$ cat config.mk
export PLATFORM = ihp-sg13g2
export DESIGN_NAME = uart_loader
export DESIGN_NICKNAME = d
export VERILOG_FILES = /design/src/rtl/uart_loader.sv
export SDC_FILE = /design/constraint.sdc
export NUM_CORES = 1
export LEC_CHECK = 0
export BUFFER_PORTS_ARGS = -buffer_cell sg13g2_buf_1
export CORE_UTILIZATION = 64
export DETAILED_ROUTE_END_ITERATION = 8
export PLACE_DENSITY_LB_ADDON = 0.15
export SLEW_MARGIN = 10
export SYNTH_ARGS = -nofsm -noshare
export SYNTH_HDL_FRONTEND = slang
export SYNTH_SLANG_ARGS = --single-unit
export TNS_END_PERCENT = 20
$ cat constraint.sdc
create_clock -name clk -period 4 [get_ports clk]
set_input_delay 0.2 -clock clk [delete_from_list [all_inputs] [get_ports clk]]
set_output_delay 0.2 -clock clk [all_outputs]
set_load 0.03 [all_outputs]
$ cat src/rtl/uart_loader.sv
`default_nettype none
// ============================================================================
//  Module      : uart_loader
//  Description : Boot-time program loader. Parses a length-prefixed byte
//                stream from the UART receiver, assembles little-endian 32-bit
//                words, writes them to instruction memory from address 0,
//                returns a one-byte acknowledge and pulses done.
//  Revision    : 1.0 - initial release
// ============================================================================
module uart_loader #(
   parameter int          ADDR_W  = 14,
   parameter logic [7:0]  ACK_OK  = 8'hAA,
   parameter logic [7:0]  ACK_ERR = 8'hEE
) (
   input  logic              clk,
   input  logic              rst,
   input  logic              start,
   input  logic [7:0]        rx_data,
   input  logic              rx_valid,
   output logic              mem_we,
   output logic [ADDR_W-1:0] mem_addr,
   output logic [31:0]       mem_wdata,
   output logic [7:0]        tx_data,
   output logic              tx_valid,
   input  logic              tx_ready,
   output logic              busy,
   output logic              done,
   output logic              err
);

   localparam logic [2:0] c_IDLE = 3'd0;
   localparam logic [2:0] c_HDR  = 3'd1;
   localparam logic [2:0] c_BODY = 3'd2;
   localparam logic [2:0] c_ACK  = 3'd3;
   localparam logic [2:0] c_FIN  = 3'd4;

   // Largest legal image in words; one extra bit so 2^ADDR_W is representable.
   localparam logic [32:0] c_MAX_WORDS = 33'd1 << ADDR_W;

   logic [2:0]        state_q,     state_d;
   logic [1:0]        byte_cnt_q,  byte_cnt_d;
   logic [31:0]       shift_q,     shift_d;
   logic [31:0]       count_q,     count_d;
   logic [31:0]       word_cnt_q,  word_cnt_d;
   logic              mem_we_q,    mem_we_d;
   logic [ADDR_W-1:0] mem_addr_q,  mem_addr_d;
   logic [31:0]       mem_wdata_q, mem_wdata_d;
   logic [7:0]        tx_data_q,   tx_data_d;
   logic              tx_valid_q,  tx_valid_d;
   logic              busy_q,      busy_d;
   logic              done_q,      done_d;
   logic              err_q,       err_d;

   // Bytes arrive LSB first, so shifting each new byte in at the top leaves
   // the complete little-endian word in place once the 4th byte arrives.
   logic [31:0] w_word;
   logic        w_group_end;
   logic        w_last_word;

   assign w_word      = {rx_data, shift_q[31:8]};
   assign w_group_end = (byte_cnt_q == 2'd3);
   // Full 32-bit compare, so an image of exactly 2^ADDR_W words terminates
   // even though the address itself wraps.
   assign w_last_word = ((word_cnt_q + 32'd1) == count_q);

   // Next-state logic for the loader sequence and all registered outputs.
   always_comb begin
      state_d     = state_q;
      byte_cnt_d  = byte_cnt_q;
      shift_d     = shift_q;
      count_d     = count_q;
      word_cnt_d  = word_cnt_q;
      mem_we_d    = 1'b0;
      mem_addr_d  = mem_addr_q;
      mem_wdata_d = mem_wdata_q;
      tx_data_d   = tx_data_q;
      tx_valid_d  = tx_valid_q;
      busy_d      = busy_q;
      done_d      = 1'b0;
      err_d       = err_q;

      case (state_q)
         c_IDLE: begin
            if (start) begin
               state_d    = c_HDR;
               busy_d     = 1'b1;
               err_d      = 1'b0;
               byte_cnt_d = 2'd0;
               word_cnt_d = 32'd0;
               shift_d    = 32'd0;
            end
         end

         c_HDR: begin
            if (rx_valid) begin
               byte_cnt_d = byte_cnt_q + 2'd1;
               shift_d    = w_word;
               if (w_group_end) begin
                  count_d = w_word;
                  if (w_word == 32'd0) begin
                     state_d    = c_ACK;
                     tx_valid_d = 1'b1;
                     tx_data_d  = ACK_OK;
                  end else if ({1'b0, w_word} > c_MAX_WORDS) begin
                     state_d    = c_ACK;
                     tx_valid_d = 1'b1;
                     tx_data_d  = ACK_ERR;
                     err_d      = 1'b1;
                  end else begin
                     state_d = c_BODY;
                  end
               end
            end
         end

         c_BODY: begin
            if (rx_valid) begin
               byte_cnt_d = byte_cnt_q + 2'd1;
               shift_d    = w_word;
               if (w_group_end) begin
                  mem_we_d    = 1'b1;
                  mem_addr_d  = word_cnt_q[ADDR_W-1:0];
                  mem_wdata_d = w_word;
                  word_cnt_d  = word_cnt_q + 32'd1;
                  if (w_last_word) begin
                     state_d = c_ACK;
                  end
               end
            end
         end

         c_ACK: begin
            // Entered from BODY with tx_valid low: raise it one cycle after
            // the final write. Header-terminated loads arrive already valid.
            if (!tx_valid_q) begin
               tx_valid_d = 1'b1;
               tx_data_d  = err_q ? ACK_ERR : ACK_OK;
            end else if (tx_ready) begin
               tx_valid_d = 1'b0;
               done_d     = 1'b1;
               busy_d     = 1'b0;
               state_d    = c_FIN;
            end
         end

         c_FIN: begin
            state_d = c_IDLE;
         end

         default: begin
            state_d = c_IDLE;
         end
      endcase
   end

   // State and output registers with synchronous reset.
   always_ff @(posedge clk) begin
      if (rst) begin
         state_q     <= c_IDLE;
         byte_cnt_q  <= 2'd0;
         shift_q     <= 32'd0;
         count_q     <= 32'd0;
         word_cnt_q  <= 32'd0;
         mem_we_q    <= 1'b0;
         mem_addr_q  <= '0;
         mem_wdata_q <= 32'd0;
         tx_data_q   <= 8'd0;
         tx_valid_q  <= 1'b0;
         busy_q      <= 1'b0;
         done_q      <= 1'b0;
         err_q       <= 1'b0;
      end else begin
         state_q     <= state_d;
         byte_cnt_q  <= byte_cnt_d;
         shift_q     <= shift_d;
         count_q     <= count_d;
         word_cnt_q  <= word_cnt_d;
         mem_we_q    <= mem_we_d;
         mem_addr_q  <= mem_addr_d;
         mem_wdata_q <= mem_wdata_d;
         tx_data_q   <= tx_data_d;
         tx_valid_q  <= tx_valid_d;
         busy_q      <= busy_d;
         done_q      <= done_d;
         err_q       <= err_d;
      end
   end

   assign mem_we    = mem_we_q;
   assign mem_addr  = mem_addr_q;
   assign mem_wdata = mem_wdata_q;
   assign tx_data   = tx_data_q;
   assign tx_valid  = tx_valid_q;
   assign busy      = busy_q;
   assign done      = done_q;
   assign err       = err_q;

endmodule
`default_nettype wire
$ cat ihp-sg13g2_excerpts/config.mk
# From ihp-sg13g2/config.mk (excerpt)
# The design's config.mk overrides what is set with ?=.
export DONT_USE_CELLS += \
sg13g2_lgcp_1 \
sg13g2_sighold \
sg13g2_slgcp_1 \
sg13g2_dfrbp_2
export CORE_MARGIN ?= 17.5
export PLACE_DENSITY ?= 0.65
export MIN_ROUTING_LAYER    ?= Metal2
export MAX_ROUTING_LAYER    ?= Metal5
$ cat ihp-sg13g2_excerpts/tech.lef
# From ihp-sg13g2/lef/sg13g2_tech.lef (excerpt)
LAYER Metal1
  TYPE ROUTING ;
  DIRECTION HORIZONTAL ;
  PITCH 0.42 ;
  WIDTH 0.16 ;
END Metal1
LAYER Metal2
  TYPE ROUTING ;
  DIRECTION VERTICAL ;
  PITCH 0.48 ;
  WIDTH 0.20 ;
END Metal2
LAYER Metal3
  TYPE ROUTING ;
  DIRECTION HORIZONTAL ;
  PITCH 0.42 ;
  WIDTH 0.20 ;
END Metal3
LAYER Metal4
  TYPE ROUTING ;
  DIRECTION VERTICAL ;
  PITCH 0.48 ;
  WIDTH 0.20 ;
END Metal4
LAYER Metal5
  TYPE ROUTING ;
  DIRECTION HORIZONTAL ;
  PITCH 0.42 ;
  WIDTH 0.20 ;
END Metal5
# From ihp-sg13g2/lef/sg13g2_stdcell.lef (excerpt)
SITE CoreSite
  CLASS CORE ;
  SIZE 0.48 BY 3.78 ;
END CoreSite
$ cat ihp-sg13g2_excerpts/setRC.tcl
# From ihp-sg13g2/setRC.tcl (excerpt)
# kohm/um and pF/um, for estimates until the routed wires are extracted.
set_layer_rc -layer Metal2 -resistance 2.53519E-03 -capacitance 1.69121E-04
set_layer_rc -layer Metal3 -resistance 1.54329E-03 -capacitance 1.82832E-04
set_layer_rc -layer Metal4 -resistance 6.31424E-04 -capacitance 1.66454E-04
set_layer_rc -layer Metal5 -resistance 6.84051E-04 -capacitance 8.57431E-05
set_wire_rc -signal -resistance 2.07259E-03 -capacitance 1.73072E-04
set_wire_rc -clock -resistance 2.48603E-03 -capacitance 1.44812E-04
$ cat ihp-sg13g2_excerpts/cells.lib
/* Parts of the Liberty data used for synthesis and timing (excerpt, values as in the source). It
   holds, for a selection of cell families, the type with the most total area after synthesis of run
   1. It also covers part of the worst setup path after synthesis of run 1. Some of that path's arcs
   have their delay table, in full. Everything else is left out. */
/* ihp-sg13g2/lib/sg13g2_stdcell_typ_1p20V_25C.lib */
library (sg13g2_stdcell_typ_1p20V_25C) {
  delay_model : table_lookup;
  capacitive_load_unit (1,pf);
  leakage_power_unit : "1pW";
  time_unit : "1ns";
  voltage_unit : "1V";
  input_threshold_pct_fall : 50;
  input_threshold_pct_rise : 50;
  nom_temperature : 25;
  nom_voltage : 1.2;
  output_threshold_pct_fall : 50;
  output_threshold_pct_rise : 50;
  slew_lower_threshold_pct_fall : 20;
  slew_lower_threshold_pct_rise : 20;
  slew_upper_threshold_pct_fall : 80;
  slew_upper_threshold_pct_rise : 80;
  operating_conditions (sg13g2_stdcell_typ_1p20V_25C) {
    process : 1;
    temperature : 25;
    voltage : 1.2;
  }
  lu_table_template (TIMING_DELAY_7x7ds1) {
    variable_1 : input_net_transition;
    variable_2 : total_output_net_capacitance;
  }
  cell (sg13g2_a21oi_1) {
    area : 9.072;
    cell_leakage_power : 114.477;
    pin (Y) {
      direction : "output";
      function : "!((A1*A2)+B1)";
    }
    pin (A1) {
      direction : "input";
      capacitance : 0.00301392;
      rise_capacitance : 0.00298592;
      fall_capacitance : 0.00304192;
    }
    pin (A2) {
      direction : "input";
      capacitance : 0.00304949;
      rise_capacitance : 0.00309582;
      fall_capacitance : 0.00300316;
    }
    pin (B1) {
      direction : "input";
      capacitance : 0.00287829;
      rise_capacitance : 0.0029488;
      fall_capacitance : 0.00280779;
    }
  }
  cell (sg13g2_buf_1) {
    area : 7.2576;
    cell_leakage_power : 110.317;
    pin (X) {
      direction : "output";
      function : "A";
    }
    pin (A) {
      direction : "input";
      capacitance : 0.00226339;
      rise_capacitance : 0.00229273;
      fall_capacitance : 0.00223405;
    }
  }
  cell (sg13g2_buf_16) {
    area : 45.36;
    pin (X) {
      direction : "output";
      function : "A";
      timing () {
        related_pin : "A";
        timing_sense : positive_unate;
        timing_type : combinational;
        cell_rise (TIMING_DELAY_7x7ds1) {
          index_1 ("0.0186, 0.0966, 0.174, 0.3294, 0.6408, 1.263, 2.5074");
          index_2 ("0.001, 0.3744, 0.624, 1.0368, 1.728, 2.88, 4.8");
          values ( \
            "0.0559696, 0.129942, 0.174003, 0.246122, 0.366899, 0.567565, 0.901839", \
            "0.09361, 0.168776, 0.212744, 0.284899, 0.405533, 0.606663, 0.940961", \
            "0.118026, 0.195208, 0.238981, 0.311206, 0.431669, 0.632459, 0.966917", \
            "0.153532, 0.234971, 0.278392, 0.350112, 0.470125, 0.670778, 1.00496", \
            "0.20233, 0.294003, 0.336776, 0.408536, 0.527923, 0.72739, 1.06152", \
            "0.267844, 0.375442, 0.419163, 0.490642, 0.60992, 0.808407, 1.14129", \
            "0.357741, 0.487835, 0.534002, 0.609052, 0.728364, 0.926306, 1.25873" \
          );
        }
      }
    }
    pin (A) {
      direction : "input";
      capacitance : 0.0170499;
      rise_capacitance : 0.0173358;
      fall_capacitance : 0.016764;
    }
  }
  cell (sg13g2_dfrbpq_1) {
    area : 48.9888;
    cell_leakage_power : 510.516;
    pin (Q) {
      direction : "output";
      function : "IQ";
    }
    pin (CLK) {
      direction : "input";
      capacitance : 0.00276968;
      rise_capacitance : 0.00296935;
      fall_capacitance : 0.00253673;
    }
    pin (D) {
      direction : "input";
      capacitance : 0.00141962;
      rise_capacitance : 0.00140953;
      fall_capacitance : 0.00142972;
    }
    pin (RESET_B) {
      direction : "input";
      capacitance : 0.00508666;
      rise_capacitance : 0.00509659;
      fall_capacitance : 0.00507838;
    }
    ff (IQ,IQN) {
      clear : "RESET_B'";
      clocked_on : "CLK";
      next_state : "D";
    }
  }
  cell (sg13g2_nand2_1) {
    area : 7.2576;
    cell_leakage_power : 81.2456;
    pin (Y) {
      direction : "output";
      function : "!(A*B)";
    }
    pin (A) {
      direction : "input";
      capacitance : 0.00288593;
      rise_capacitance : 0.00292764;
      fall_capacitance : 0.00284422;
    }
    pin (B) {
      direction : "input";
      capacitance : 0.00297812;
      rise_capacitance : 0.00309603;
      fall_capacitance : 0.0028602;
    }
  }
  cell (sg13g2_nand4_1) {
    area : 10.8864;
    pin (Y) {
      direction : "output";
      function : "!(A*B*C*D)";
      timing () {
        related_pin : "C";
        timing_sense : negative_unate;
        timing_type : combinational;
        cell_fall (TIMING_DELAY_7x7ds1) {
          index_1 ("0.0186, 0.0966, 0.174, 0.3294, 0.6408, 1.263, 2.5074");
          index_2 ("0.001, 0.0234, 0.039, 0.0648, 0.108, 0.18, 0.3");
          values ( \
            "0.0791897, 0.257114, 0.379621, 0.581898, 0.920276, 1.48483, 2.42468", \
            "0.10484, 0.287102, 0.410026, 0.612881, 0.951772, 1.51633, 2.45636", \
            "0.122763, 0.31317, 0.436788, 0.639716, 0.978718, 1.5433, 2.48382", \
            "0.149237, 0.359991, 0.487556, 0.692292, 1.03187, 1.59691, 2.53813", \
            "0.184844, 0.43981, 0.57861, 0.793643, 1.13878, 1.70466, 2.64554", \
            "0.231357, 0.56474, 0.728882, 0.968928, 1.3381, 1.91894, 2.86522", \
            "0.305536, 0.750595, 0.96008, 1.24848, 1.67121, 2.30329, 3.28792" \
          );
        }
      }
    }
    pin (A) {
      direction : "input";
      capacitance : 0.00287103;
      rise_capacitance : 0.00290247;
      fall_capacitance : 0.00283958;
    }
    pin (B) {
      direction : "input";
      capacitance : 0.00301034;
      rise_capacitance : 0.00310698;
      fall_capacitance : 0.00291369;
    }
    pin (C) {
      direction : "input";
      capacitance : 0.00302907;
      rise_capacitance : 0.00313842;
      fall_capacitance : 0.00291972;
    }
    pin (D) {
      direction : "input";
      capacitance : 0.00299934;
      rise_capacitance : 0.00312127;
      fall_capacitance : 0.00287742;
    }
  }
}
# After elaboration in Yosys (flattened, before gate mapping)

Cells that the tools add are included.

Register bits: 160
Latch bits: 0
Bits in writable memories: 0
Memory bits (read-only): 0
Input port bits: 13
Output and inout bits: 59
Word-level logic and storage cells: 102
Memories kept: 0

Add/subtract/negate cells: 2
Multiply operators: 0
Div/mod/pow operators: 0
$lt $le $gt $ge: 1
Eq/ne operators: 18
Shifts and indexed selects: 0
Muxes and demuxes: 45
Bitwise logic cells: 4
Reductions and logical operators: 19

Operator list:

| cell                                                            | count |
|---|---|
| two-way mux 32 bit                                              | 4 |
| case mux 32 bit (2 select lines)                                | 2 |
| two-way mux 8 bit                                               | 5 |
| adder 32 x 1 -> 32 bit, second input constant                   | 1 |
| == test 32 bit                                                  | 1 |
| greater-than comparator 32 x 15 -> 1 bit, second input constant | 1 |
| zero test 32 bit                                                | 1 |
| two-way mux 3 bit                                               | 8 |
| != test 2 bit, second input constant                            | 11 |
| two-way mux 1 bit                                               | 17 |
| case mux 8 bit (2 select lines)                                 | 1 |
| case mux 3 bit (4 select lines)                                 | 1 |
| AND reduction 4 bit                                             | 3 |
| nonzero test 2 bit                                              | 5 |
| AND reduction 3 bit                                             | 3 |
| AND reduction 8 bit                                             | 1 |
| two-way mux 7 bit                                               | 1 |
| == test 3 x 2 -> 1 bit, second input constant                   | 2 |
| case mux 1 bit (2 select lines)                                 | 3 |
| AND reduction 6 bit                                             | 1 |
| OR reduction 3 bit                                              | 2 |
| AND reduction 5 bit                                             | 1 |
| two-way mux 2 bit                                               | 2 |
| inverter 1 bit                                                  | 4 |
| 8 further kinds                                                 | 8 |

# Depth between registers and ports, before layout

Gate-level depths: netlist of run 1.

Depth in word-level cells: 6
Mapped depth: 10
Depth with buffers taken out: 7

# Worst setup path after synthesis of run 1

Ideal clock, no wire load.

Path type: reg2reg
Start: reg word_cnt_q[4]
End: reg state_q[0]
Setup time: 129 ps
Arrival time: 1516 ps
Required time: 3871 ps
Slack: 2355 ps
Stages on the path, launching flop included: 9
Path buffers: 1
Clock period less this slack: 1645 ps
Path through: dfrbpq_1 > buf_16 > nand4_1 > nor4_2 > nand4_1 > or2_1 > a22oi_1 > nand4_1 > o21ai_1

Word-level cells in the longest chain between the ends: 4

RTL lines:

| item                                 | line | source |
|---|---|---|
| from (decl)                          | 44   | `logic [31:0] word_cnt_q, word_cnt_d;` |
| from (signal assigned)               | 177  | `word_cnt_q <= word_cnt_d;` |
| adder 32 x 1 -> 32 bit               | 64   | `assign w_last_word = ((word_cnt_q + 32'd1) == count_q);` |
| == test 32 bit                       | 64   |  |
| != test 2 bit (no source line)       | --   |  |
| AND reduction 8 bit (no source line) | --   |  |
| to (signal assigned)                 | 159  | `state_q <= c_IDLE;` |
| to (signal assigned)                 | 173  | `state_q <= state_d;` |
| to (decl)                            | 40   | `logic [2:0] state_q, state_d;` |

Every way passes these cells.
A chain may end at the register's enable or synchronous reset.

# Worst setup path in the final report of run 1

Same ends and word-level chain as after synthesis.

# Use of the excerpt's cells after synthesis of run 1

Cells by type:

| library cell                  | count | total area (um^2) |
|---|---|---|
| dfrbpq_1                      | 146   | 7152.4 |
| nand2_1                       | 197   | 1429.7 |
| a21oi_1                       | 149   | 1351.7 |
| buf_1                         | 81    | 587.9 |
| nand4_1                       | 23    | 250.4 |
| buf_16                        | 1     | 45.4 |
| types not in the excerpt (26) | 336   | 3376.1 |
| total                         | 933   | 14193.5 |

# Worst setup path after synthesis of run 1, arc by arc

Ideal clock, no wire load.

Path type: reg2reg
Clock arrival at the launching flip-flop: 0.0000 ns

Arcs:

| library cell | timing arc | edge in and out | input transition (ns) | fanout | load capacitance (pF) | cell delay (ns) |
|---|---|---|---|---|---|---|
| dfrbpq_1     | CLK to Q   | rise to rise    | 0.0000                | 1      | 0.0173                | 0.1948 |
| buf_16       | A to X     | rise to rise    | 0.0798                | 9      | 0.0292                | 0.0912 |
| nand4_1      | D to Y     | rise to fall    | 0.0241                | 4      | 0.0173                | 0.2144 |
| nor4_2       | B to Y     | fall to rise    | 0.2213                | 9      | 0.0276                | 0.3213 |
| nand4_1      | B to Y     | rise to fall    | 0.2970                | 5      | 0.0140                | 0.2637 |
| or2_1        | A to X     | fall to fall    | 0.2146                | 1      | 0.0030                | 0.1563 |
| a22oi_1      | B2 to Y    | fall to rise    | 0.0318                | 1      | 0.0031                | 0.0664 |
| nand4_1      | C to Y     | rise to fall    | 0.0723                | 1      | 0.0033                | 0.1153 |
| o21ai_1      | A1 to Y    | fall to rise    | 0.0804                | 1      | 0.0014                | 0.0924 |

Arrival time: 1.5157 ns
Required time: 3.8709 ns
Slack: 2.3552 ns

==> summary.md, run 1 <==
| Metric | Value |
|---|---|
| Worst-path cell chain | `buf_1 > nand4_1 > nor4_2 > buf_1 > a21o_1 > nand4_1 > nor4_1 > nand4_1 > o21ai_1` |
| Reg clk slew, reported paths | `0.03 ns` |
| Final instance area | `17200 um2` |
| Cell-internal power | `0.003200 W` |
| Number of distinct standard cells referenced by the synthesized netlist | `32` |
| Fraction of synthesized cell area in xor and xnor cells | `3.784%` |
| Period utilization | `a little over half` |
| Area grow syn2layout | `21.16%` |
| Final #Nets | `1201` |
| Worst path depth | `9` |
| Total gr overflow | `0` |
| Slowest CP cell | `nand4_1` |
| Setup crit start kind | `flop` |
| # IOs | `72` |
| Row count | `39` |
| Sequential share of power | `52.3%` |
| Die ar. | `33830 um2` |
| RSZ-0062 raised after global routing | `false` |
| Via count | `approximately 7100` |
| Metal4 WL post-DR | `1293 um` |
| Largest family of logic cells by synthesized area | `simple AND/OR/NAND/NOR gates` |
| Clock Tree Root | `buf_8` |
| Total power | `0.003805 W` |
| Clock Latency Late Sink | `0.37 ns` |
| Worst endpoint data arrival time | `2.32 ns` |
| Final cell count without fillers | `1200` |
| CTS tree | `built` |
| DP HPWL | `20150 um` |
| Initial antenna violation count | `0` |
| Endpoints failing setup | `0` |
| Reg2Reg Setup Slack | `1.92 ns` |
| Critical Path End | `state_q[0]` |
| Avg Vias per Cell | `5.948` |
| Placed inst area | `approximately 16000 um2` |
| Synthesized cell area | `14190 um2` |
| Mux cell area share after synthesis | `less than 1%` |
| Max IR drop VDD | `3.887 mV` |
| Slew headroom | `79.63%` |
| Max Transition Viols Final | `0` |
| Critical path required time | `4.24 ns` |
| Resize count post-CTS | `0` |
| Switching pwr | `around 0.00060 W` |
| Worst slack at placement | `1.983 ns` |
| DRC | `0` |
| Share of cells above drive strength 1 | `4.333%` |
| Final Hold Vio Count | `0` |
| DRT Pass-1 Iters | `5` |
| Metal2 Resource Use GR | `28.46%` |
| Max-cap violations | `0` |
| Leak | `389.8 nW` |
| Register area | `7152 um2` |
| Synthesized flop and latch total | `146` |
| WL Metal3 | `~12000 um` |
| CP endpoint kind | `flop` |
| Routability Congestion | `roughly 0.50` |
| Largest net degree at the start of global routing | `17` |
| Routed WL per cell | `between 20 and 25 um` |
| Clock share of power | `between 40% and 50%` |
| Vias in the first global route | `7170` |
| Well Taps | `0` |
| Setup WS post-layout | `1.919 ns` |
| Multi-input logic area | `6213 um2` |
| IO Port Bufs | `between 60 and 70` |
| Worst hold path class | `in -> reg` |
| Power Density | `approximately 220 nW/um2` |
| Compound-Gate Fraction of Synth Area | `14.16%` |
| Tmin final | `2.081 ns` |
| Placed cell count | `1137` |
| Antenna violation net count after detailed routing | `0` |
| Status | `finished with violations` |
| Metal3 usage | `17.42%` |
| Fill cell count | `905` |
| Synth Flop Type | `dfrbpq_1` |
| Metal4 Use GR | `0.06661%` |
| Cell mode on critical path | `nand4_1` |
| Synth Warn # | `1` |
| Max clock buf depth | `3` |
| Sw Share | `15.90%` |
| Mapped Cells | `933` |
| Syn_area_per_cell | `15.21 um2` |
| Final WL | `27470 um` |
| Cells on worst reg2reg path | `9` |
| Die Ht | `183.9 um` |
| Crit-path leading delay family | `simple AND/OR/NAND/NOR gates` |
| Max-fanout violation count | `1` |
| Worst r2r src | `word_cnt_q[4]` |
| Fraction of the mapped netlist area in simple logic gates | `25.06%` |
| CTS H-tree lvls | `5` |
| Failing checks | `max-fanout violations` |
| WL Metal2 | `roughly 14000 um` |
| Register area share after synthesis | `50.39%` |
| 1st-iter DRT viols | `433` |
| Combinational fraction of design power | `2.4%` |
| Total negative slack | `0 ns` |
| TritonCTS Buffers | `between 40 and 50` |
| Critical Path Source | `word_cnt_q[4]` |
| Crit Path Max Fanout | `8` |
| Max Fclk | `480.5 MHz` |
| Global-route wire length before repair | `44460 um` |
| Post-CTS Setup Inserts | `0` |
| GRT Total Usage | `between 10% and 20%` |
| Antenna cells | `0` |
| CP peak stage delay | `0.33 ns` |
| Layout Skew | `around 0.0086 ns` |
| CORE AREA | `21870 um2` |
| Critical path class | `reg -> reg` |
| DIE WIDTH | `183.9 um` |
| TritonCTS sink count | `146` |
| Worst slew pin tran | `just over 0.5 ns` |
| CTS hold repair buffers | `0` |
| Reg-to-reg critical path endpoint | `state_q[0]` |
| Starting Density | `64.92%` |
| WP buf/inv | `2` |
| Busiest grt layer | `Metal2` |
==> cells by family after synthesis <==
kind of cell | count (synthesis)
AND/OR/NAND/NOR | 420
flip-flops | 146
AO/OA/AOI/OAI | 213
multiplexers | 6
buffers and inverters | 109
other | 2
XOR/XNOR | 37
==> power by group through the flow <==
stage          Sequential (W)  Combinational [W]  Clock [W]
3_5_place_dp          0.00201          0.0000854          0
4_1_cts               0.00199          0.0000864    0.00173
6_report              0.00199          0.0000905    0.00172
3_3_place_gp          0.00201          0.0000845          0
2_1_floorplan         0.00200          0.0000616          0
5_1_grt               0.00199           0.000101    0.00180
==> how the worst min path moves through the flow <==
stage                          endpoint    startpoint  cells past startpoint  slack, ns
after floorplan             count_q[27]   count_q[27]                      2       0.29
after global placement     mem_wdata[4]  mem_wdata[4]                      2       0.28
after detailed placement    mem_addr[9]   mem_addr[9]                      2       0.29
after CTS                 mem_wdata[29]    rx_data[5]                      3       0.04
after global routing      mem_wdata[25]    rx_data[1]                      3       0.05
final                       shift_q[25]    rx_data[1]                      3       0.07
==> tightest hold or removal path: stages <==
cell,delay [ns]
buf_1,0.09
nand3_1,0.05
a21oi_1,0.06
==> synth_stat cells, types with 4 or more instances <==
cell	count	share of area (%)
nor2_1	54	2.8
nand2b_1	15	0.96
buf_2	7	0.45
o21ai_1	38	2.4
nand2_1	197	10
inv_1	19	0.73
and2_1	13	0.83
and4_1	6	0.61
and3_1	5	0.45
xnor2_1	23	2.4
nor3_1	15	0.96
xor2_1	14	1.4
nand3_1	48	3.1
or3_1	8	0.72
nor4_1	10	0.77
a221oi_1	5	0.51
nand3b_1	8	0.72
nand4_1	23	1.8
or2_1	4	0.26
mux2_1	6	0.77
a21oi_1	149	9.5
dfrbpq_1	146	50
a21o_1	7	0.63
nor2b_1	11	0.70
a22oi_1	14	1.1
buf_1	81	4.1
==> layout make-up <==
type / count / share of cell area (%)
Tie cell: 148 / 6.246
Inverter: 19 / 0.6014
Sequential cell: 146 / 41.59
Clock buffer: 49 / 8.747
Timing Repair Buffer: 148 / 6.246
Multi-Input combinational cell: 676 / 36.13
Clock inverter: 14 / 0.4431
==> placed cells by master (no fill, tap or decap), types with 10 or more instances in the layout <==
cell      synthesis  routed
a21oi_1         149     149
xnor2_1          23      23
buf_8             0      33
buf_1            81     148
buf_16            1      16
nand3_1          48      48
nor2b_1          11      11
nand2_1         197     197
nor3_1           15      15
nor4_1           10      10
and2_1           13      13
inv_1            19      33
dfrbpq_1        146     146
nor2_1           54      54
tiehi             1     146
nand2b_1         15      15
nand4_1          23      23
xor2_1           14      14
o21ai_1          38      38
a22oi_1          14      14
==> state kept, by name (all words and copies together) (netlist names) <==
| name | cells |
|---|---|
| mem_addr | 14 |
| byte_cnt_q | 2 |
| done | 1 |
| err | 1 |
| count_q | 32 |
| tx_valid | 1 |
| word_cnt_q | 32 |
| mem_we | 1 |
| tx_data | 2 |
| busy | 1 |
| shift_q | 24 |
| state_q | 3 |
| mem_wdata | 32 |
==> through the flow <==
| step | util, % | hold WS [ns] |
|---|---|---|
| after floorplan | - | 0.2855 |
| after global placement | 71.42 | 0.2848 |
| after detailed placement | 71.42 | 0.2886 |
| after CTS | 78.65 | 0.04401 |
| after global routing | 78.65 | 0.04585 |
| final | 78.65 | 0.06862 |
==> metal layers <==
metal | part of all wire (%) | up-vias
Metal5 | 0.18 | -
Metal4 | 4.7 | 6
Metal3 | 45 | 233
Metal2 | 51 | 3256
Metal1 | - | 3643
Note: power is estimated with default switching activity, not from simulation.
==> run 2, diff against run 1 <==
- CORE_UTILIZATION: 64 -> 54
- clock period: 4 -> 1.9 ns (I/O delays scaled with it)
==> run 2 against run 1 <==
  * The flow still finishes with violations (max-fanout violations)
  * First-iteration DRC count decreased by 13%
  * Cell count rose by 3.0%
  * Count of clock-buffer cells in the layout did not move
  * Clock power is 110% higher
  * Combinational power up 130%
  * Clock skew shrank 0.0028 ns
  * Critical path depth decreased by 1
  * Via count shrank 1.8%
  * Largest cell class unchanged
==> summary.md, run 2 (same netlist as run 1, synthesis figures left out) <==
| Metric | Value |
|---|---|
| CTS H-tree lvls | `5 (unchanged)` |
| DRC | `0 (unchanged)` |
| Via count | `7010 (was 7138)` |
| DRT Pass-1 Iters | `4 (was 5)` |
| Antenna violation net count after detailed routing | `0 (unchanged)` |
| Worst hold path class | `in -> reg (unchanged)` |
| Sw Share | `15.69% (was 15.90%)` |
| Antenna cells | `0 (unchanged)` |
| IO Port Bufs | `69 (unchanged)` |
| CORE AREA | `25680 um2 (was 21870 um2)` |
| 1st-iter DRT viols | `377 (was 433)` |
| Vias in the first global route | `7116 (was 7170)` |
| Setup WS post-layout | `0.2130 ns (was 1.919 ns)` |
| TritonCTS Buffers | `49 (unchanged)` |
| DP HPWL | `21030 um (was 20150 um)` |
| Max-fanout violation count | `1 (unchanged)` |
| Largest net degree at the start of global routing | `17 (unchanged)` |
| Failing checks | `max-fanout violations (unchanged)` |
| Worst endpoint data arrival time | `1.93 ns (was 2.32 ns)` |
| Critical path required time | `2.14 ns (was 4.24 ns)` |
| RSZ-0062 raised after global routing | `false (unchanged)` |
| Share of cells above drive strength 1 | `5.097% (was 4.333%)` |
| Layout Skew | `0.005840 ns (was 0.008595 ns)` |
| Worst slack at placement | `0.1491 ns (was 1.983 ns)` |
| # IOs | `72 (unchanged)` |
| Avg Vias per Cell | `5.672 (was 5.948)` |
| Initial antenna violation count | `0 (unchanged)` |
| Switching pwr | `0.001257 W (was 0.0006048 W)` |
| Setup crit start kind | `flop (unchanged)` |
| GRT Total Usage | `9.767% (was 11.19%)` |
| Final #Nets | `1237 (was 1201)` |
| Starting Density | `55.27% (was 64.92%)` |
| Fill cell count | `1279 (was 905)` |
| Tmin final | `1.687 ns (was 2.081 ns)` |
| Row count | `42 (was 39)` |
| Final WL | `27910 um (was 27470 um)` |
| Max Transition Viols Final | `0 (unchanged)` |
| Max clock buf depth | `3 (unchanged)` |
| Die Ht | `197.1 um (was 183.9 um)` |
| CP endpoint kind | `flop (unchanged)` |
| Global-route wire length before repair | `45040 um (was 44460 um)` |
| Clock Latency Late Sink | `0.37 ns (about the same)` |
| Well Taps | `0 (unchanged)` |
| Combinational fraction of design power | `2.6% (was 2.4%)` |
| Max-cap violations | `0 (unchanged)` |
| Area grow syn2layout | `23.88% (was 21.16%)` |
| DIE WIDTH | `197.1 um (was 183.9 um)` |
| Max Fclk | `592.8 MHz (was 480.5 MHz)` |
| Die ar. | `38860 um2 (was 33830 um2)` |
| Slew headroom | `88.28% (was 79.63%)` |
| Resize count post-CTS | `0 (unchanged)` |
| Final Hold Vio Count | `0 (unchanged)` |
| Cell-internal power | `0.006753 W (was 0.003200 W)` |
| Reg clk slew, reported paths | `0.03 ns (about the same)` |
| Total gr overflow | `0 (unchanged)` |
| Routability Congestion | `0.5050 (was 0.5019)` |
| Total power | `0.008010 W (was 0.003805 W)` |
| Period utilization | `88.79% (was 52.03%)` |
| Leak | `592.1 nW (was 389.8 nW)` |
| Crit Path Max Fanout | `8 (unchanged)` |
| Critical path class | `reg -> reg (unchanged)` |
| Commonest cells after routing, fill and taps aside | `nand2_1, buf_1, a21oi_1 (was nand2_1, a21oi_1, buf_1)` |
| Total negative slack | `0 ns (unchanged)` |
| Clock Tree Root | `buf_8 (unchanged)` |
| Worst slew pin tran | `0.2939 ns (was 0.5108 ns)` |
| Sequential share of power | `52.3% (about the same)` |
| Power Density | `455.6 nW/um2 (was 221.2 nW/um2)` |
| Routed WL per cell | `22.58 um (was 22.89 um)` |
| Status | `finished with violations (unchanged)` |
| CTS tree | `built (unchanged)` |
| TritonCTS sink count | `146 (unchanged)` |
| Endpoints failing setup | `0 (unchanged)` |
| Max IR drop VDD | `16.33 mV (was 3.887 mV)` |
| Clock share of power | `45.0% (was 45.3%)` |
| Commonest non-fill, non-tap cell in the layout | `nand2_1 (unchanged)` |
-- run 2: metrics by stage --
stage          instances  hold WS [ns]  util [%]  instance area (um2)
6_report            1236       0.05502     68.47                17580
5_1_grt             1236       0.08177     68.47                17580
4_1_cts             1234       0.02937     68.38                17560
3_5_place_dp        1160        0.2897     61.53                15800
3_3_place_gp        1160        0.2838     61.53                15800
2_1_floorplan       1079        0.2008         -                15250
-- run 2: path summary, 6_finish.rpt --
kind	from	end	slack, ns	depth (start not counted)
min	rx_valid	state_q[1]	0.06	5
max	word_cnt_q[12]	state_q[0]	0.21	8
max reg2reg	word_cnt_q[12]	state_q[0]	0.21	8
min reg2reg	mem_addr[12]	mem_addr[12]	0.29	2
-- run 2: timing repair --
| item | CTS | global route |
|---|---|---|
| hold buffers | 11 | 0 |
| endpoints found under the hold margin | 30 | 0 |
| endpoints found under the setup margin | 0 | 1 |
| setup buffers | 0 | 2 |
-- run 2: cell type report --
| class | count | area, um2 | share of cell area [%] |
|---|---|---|---|
| Clock buffer | 49 | 1504 | 8.554 |
| Clock inverter | 14 | 76.20 | 0.4334 |
| Inverter | 19 | 103.4 | 0.5882 |
| Multi-Input combinational cell | 676 | 6213 | 35.33 |
| Sequential cell | 146 | 7152 | 40.68 |
| Tie cell | 148 | 1074 | 6.109 |
| Timing Repair Buffer | 184 | 1461 | 8.307 |
-- run 2: per-layer routing --
metal   up-vias  share of wire (%)  track usage (%)  wire length (um)
Metal4        2                3.6           0.2280               992
Metal5        -              0.061                0                17
Metal2     3124                 52            24.27             14630
Metal1     3719                  -                -                 -
Metal3      165                 44            15.51             12270
-- run 2: critical path, stage by stage, from the launching register on --
cell,delay [ns]
dfrbpq_1,0.27
and4_1,0.23
nand4_1,0.17
buf_1,0.14
nor4_2,0.17
nand3_1,0.13
a221oi_1,0.21
nand4_1,0.16
o21ai_1,0.09
-- run 2: power groups by stage --
| stage | sequential (W) | combinational (W) | clock, W |
|---|---|---|---|
| 5_1_grt | 0.00419 | 0.000239 | 0.00379 |
| 2_1_floorplan | 0.00422 | 0.000130 | 0 |
| 3_3_place_gp | 0.00423 | 0.000187 | 0 |
| 4_1_cts | 0.00419 | 0.000203 | 0.00365 |
| 6_report | 0.00419 | 0.000212 | 0.00361 |
| 3_5_place_dp | 0.00423 | 0.000188 | 0 |
==> run 3, diff against run 2 <==
- BUFFER_PORTS_ARGS: -buffer_cell sg13g2_buf_1 -> not set
- CORE_UTILIZATION: 54 -> 57
- DONT_BUFFER_PORTS: not set -> 1
==> run 3 against run 2 <==
  * The flow still finishes with violations (max-fanout violations)
  * Fmax is 7.7% lower
  * Count of clock-buffer cells in the layout unchanged
  * Clock power hardly changed
  * Clock skew fell by 0.0025 ns
  * Global-route usage is 0.93 points higher
  * Cell area up 2.0%
  * Register-to-register slack worse by 0.14 ns
  * Critical path depth did not move
  * Combinational power about the same
  * Sequential share of layout area is 0.79 points lower
  * Largest cell class unchanged
==> summary.md, run 3 (same netlist as run 1, synthesis figures left out) <==
| Metric | Value |
|---|---|
| Final hold slack | `0.02085 ns (was 0.05502 ns)` |
| Layout Skew | `0.003368 ns (was 0.005840 ns)` |
| Worst endpoint data arrival time | `2.07 ns (was 1.93 ns)` |
| Reg clk slew, reported paths | `0.03 ns (about the same)` |
| WL Metal2 | `15270 um (was 14630 um)` |
| Setup crit start kind | `flop (unchanged)` |
| Total power | `0.008023 W (was 0.008010 W)` |
| Leak | `511.8 nW (was 592.1 nW)` |
| Max-cap violations | `0 (unchanged)` |
| Initial antenna violation count | `0 (unchanged)` |
| Worst r2r src | `word_cnt_q[3] (was word_cnt_q[12])` |
| Reg2Reg Setup Slack | `0.07 ns (was 0.21 ns)` |
| Critical Path End | `word_cnt_q[24] (was state_q[0])` |
| Reg-to-reg critical path endpoint | `word_cnt_q[24] (was state_q[0])` |
| Commonest cells after routing, fill and taps aside | `nand2_1, a21oi_1, tiehi (was nand2_1, buf_1, a21oi_1)` |
| Final Hold Vio Count | `0 (unchanged)` |
| Die Ht | `192.8 um (was 197.1 um)` |
| Endpoints failing setup | `0 (unchanged)` |
| Setup WS post-layout | `0.07322 ns (was 0.2130 ns)` |
| Crit-path leading delay family | `simple AND/OR/NAND/NOR gates (unchanged)` |
| Final #Nets | `1220 (was 1237)` |
| Worst slew pin tran | `0.5211 ns (was 0.2939 ns)` |
| Worst slack at placement | `0.1298 ns (was 0.1491 ns)` |
| Final WL | `30010 um (was 27910 um)` |
| Share of cells above drive strength 1 | `5.742% (was 5.097%)` |
| Starting Density | `58.17% (was 55.27%)` |
| Total gr overflow | `0 (unchanged)` |
| Critical path class | `reg -> reg (unchanged)` |
| IO Port Bufs | `0 (was 69)` |
| Max Fclk | `547.4 MHz (was 592.8 MHz)` |
| Multi-input logic area | `6229 um2 (was 6213 um2)` |
| Failing checks | `max-fanout violations (unchanged)` |
| Period utilization | `96.15% (was 88.79%)` |
| Worst-path cell chain | `and4_2 > nand4_1 > buf_2 > nor3_1 > o21ai_1 > a22oi_1 > nor2_1 > dlygate4sd3_1 (was and4_1 > nand4_1 > buf_1 > nor4_2 > nand3_1 > a221oi_1 > nand4_1 > o21ai_1)` |
| Tmin final | `1.827 ns (was 1.687 ns)` |
| CTS tree | `built (unchanged)` |
| CP endpoint kind | `flop (unchanged)` |
| Antenna cells | `0 (unchanged)` |
| Max IR drop VDD | `6.636 mV (was 16.33 mV)` |
| Power Density | `447.3 nW/um2 (was 455.6 nW/um2)` |
| Die ar. | `37170 um2 (was 38860 um2)` |
| Largest net degree at the start of global routing | `100 (was 17)` |
| 1st-iter DRT viols | `372 (was 377)` |
| Critical path required time | `2.15 ns (was 2.14 ns)` |
| DRC | `0 (unchanged)` |
| Max Transition Viols Final | `0 (unchanged)` |
| Via count | `7169 (was 7010)` |
| WP buf/inv | `2 (was 1)` |
| Routed WL per cell | `24.61 um (was 22.58 um)` |
| RSZ-0062 raised after global routing | `true (was false)` |
| Metal4 WL post-DR | `1399 um (was 992 um)` |
| Final instance area | `17940 um2 (was 17580 um2)` |
| Status | `finished with violations (unchanged)` |
| Antenna violation net count after detailed routing | `0 (unchanged)` |
| CORE AREA | `24400 um2 (was 25680 um2)` |
| Vias in the first global route | `7058 (was 7116)` |
| Slowest CP cell | `dlygate4sd3_1 (was dfrbpq_1)` |
| Highest Signal Layer | `Metal4 (was Metal5)` |
| DP HPWL | `19870 um (was 21030 um)` |
| CP peak stage delay | `0.37 ns (was 0.27 ns)` |
| Clock Latency Late Sink | `0.37 ns (about the same)` |
| TritonCTS sink count | `146 (unchanged)` |
| Max clock buf depth | `3 (unchanged)` |
| Row count | `41 (was 42)` |
| Area grow syn2layout | `26.36% (was 23.88%)` |
| CTS H-tree lvls | `5 (unchanged)` |
| Fill cell count | `1116 (was 1279)` |
| DIE WIDTH | `192.8 um (was 197.1 um)` |
| Global-route wire length before repair | `46190 um (was 45040 um)` |
| # IOs | `72 (unchanged)` |
| Placed inst area | `15180 um2 (was 15800 um2)` |
| Register area | `7154 um2 (was 7152 um2)` |
| Clock Tree Root | `buf_8 (unchanged)` |
| DRT Pass-1 Iters | `4 (unchanged)` |
| Crit Path Max Fanout | `8 (unchanged)` |
| Slew headroom | `79.22% (was 88.28%)` |
| Critical Path Source | `word_cnt_q[3] (was word_cnt_q[12])` |
| Cells on worst reg2reg path | `8 (unchanged)` |
| Routability Congestion | `0.4844 (was 0.5050)` |
| Avg Vias per Cell | `5.881 (was 5.672)` |
| Commonest non-fill, non-tap cell in the layout | `nand2_1 (unchanged)` |
| Well Taps | `0 (unchanged)` |
| TritonCTS Buffers | `49 (unchanged)` |
| Worst path depth | `8 (unchanged)` |
| Placed cell count | `1073 (was 1160)` |
| GRT Total Usage | `10.69% (was 9.767%)` |
| Max-fanout violation count | `1 (unchanged)` |
| Worst hold path class | `in -> reg (unchanged)` |
| WL Metal3 | `13340 um (was 12270 um)` |
| Final cell count without fillers | `1219 (was 1236)` |
run 3: changes by cell type in the layout (fill, tap and decap cells not counted), sizes merged:
cell,change
buf,-65
dlygate4sd3,+48
run 3: worst min path at each step:
stage / startpoint / end / cells after the start
after floorplan: rx_data[0] / count_q[24] / 2
after global placement: rst / mem_addr[9] / 1
after detailed placement: rx_data[6] / mem_wdata[30] / 2
after CTS: rx_valid / tx_valid / 3
after global routing: start / state_q[0] / 3
final: start / state_q[0] / 3
run 3: stage by stage:
step / util, % / setup TNS [ns]
2_1_floorplan: - / 0
5_1_grt: 73.51 / -0.02584
3_3_place_gp: 62.21 / 0
4_1_cts: 72.64 / 0
6_report: 73.51 / 0
3_5_place_dp: 62.21 / 0
run 3: what timing repair did:
action                                 in CTS  in global routing
gates resized for setup                     0                 10
setup endpoints to repair                   0                 31
setup buffers                               0                  6
hold buffers                               59                  0
endpoints found under the hold margin     145                  0
run 3: routing by layer:
| metal | GRT usage (%) | up-vias |
|---|---|---|
| Metal1 | - | 3690 |
| Metal2 | 26.40 | 3276 |
| Metal3 | 16.73 | 203 |
| Metal4 | 0.6713 | 0 |
| Metal5 | 0 | - |
run 3: layout make-up:
cell class,count,area share [%]
clock buffers,49,8.386
multi-input cells,676,34.73
flip-flops and latches,146,39.89
repair buffers,167,10.01
tie cells,148,5.989
inverters,19,0.5766
clock inverters,14,0.4249
run 3: where the power goes:
group	internal (W)	switching, W
Sequential	0.00418	0.0000140
Clock	0.00252	0.00110
Combinational	0.0000647	0.000147
Total	0.00676	0.00126
run 3: worst reg2reg max path, delay by kind of cell (launching register included):
family | cells | stage delay [ns]
buffers and inverters | 2 | 0.54
and+or+nand+nor | 4 | 0.73
AOI/OAI and AO/OA | 2 | 0.19
DFF | 1 | 0.24
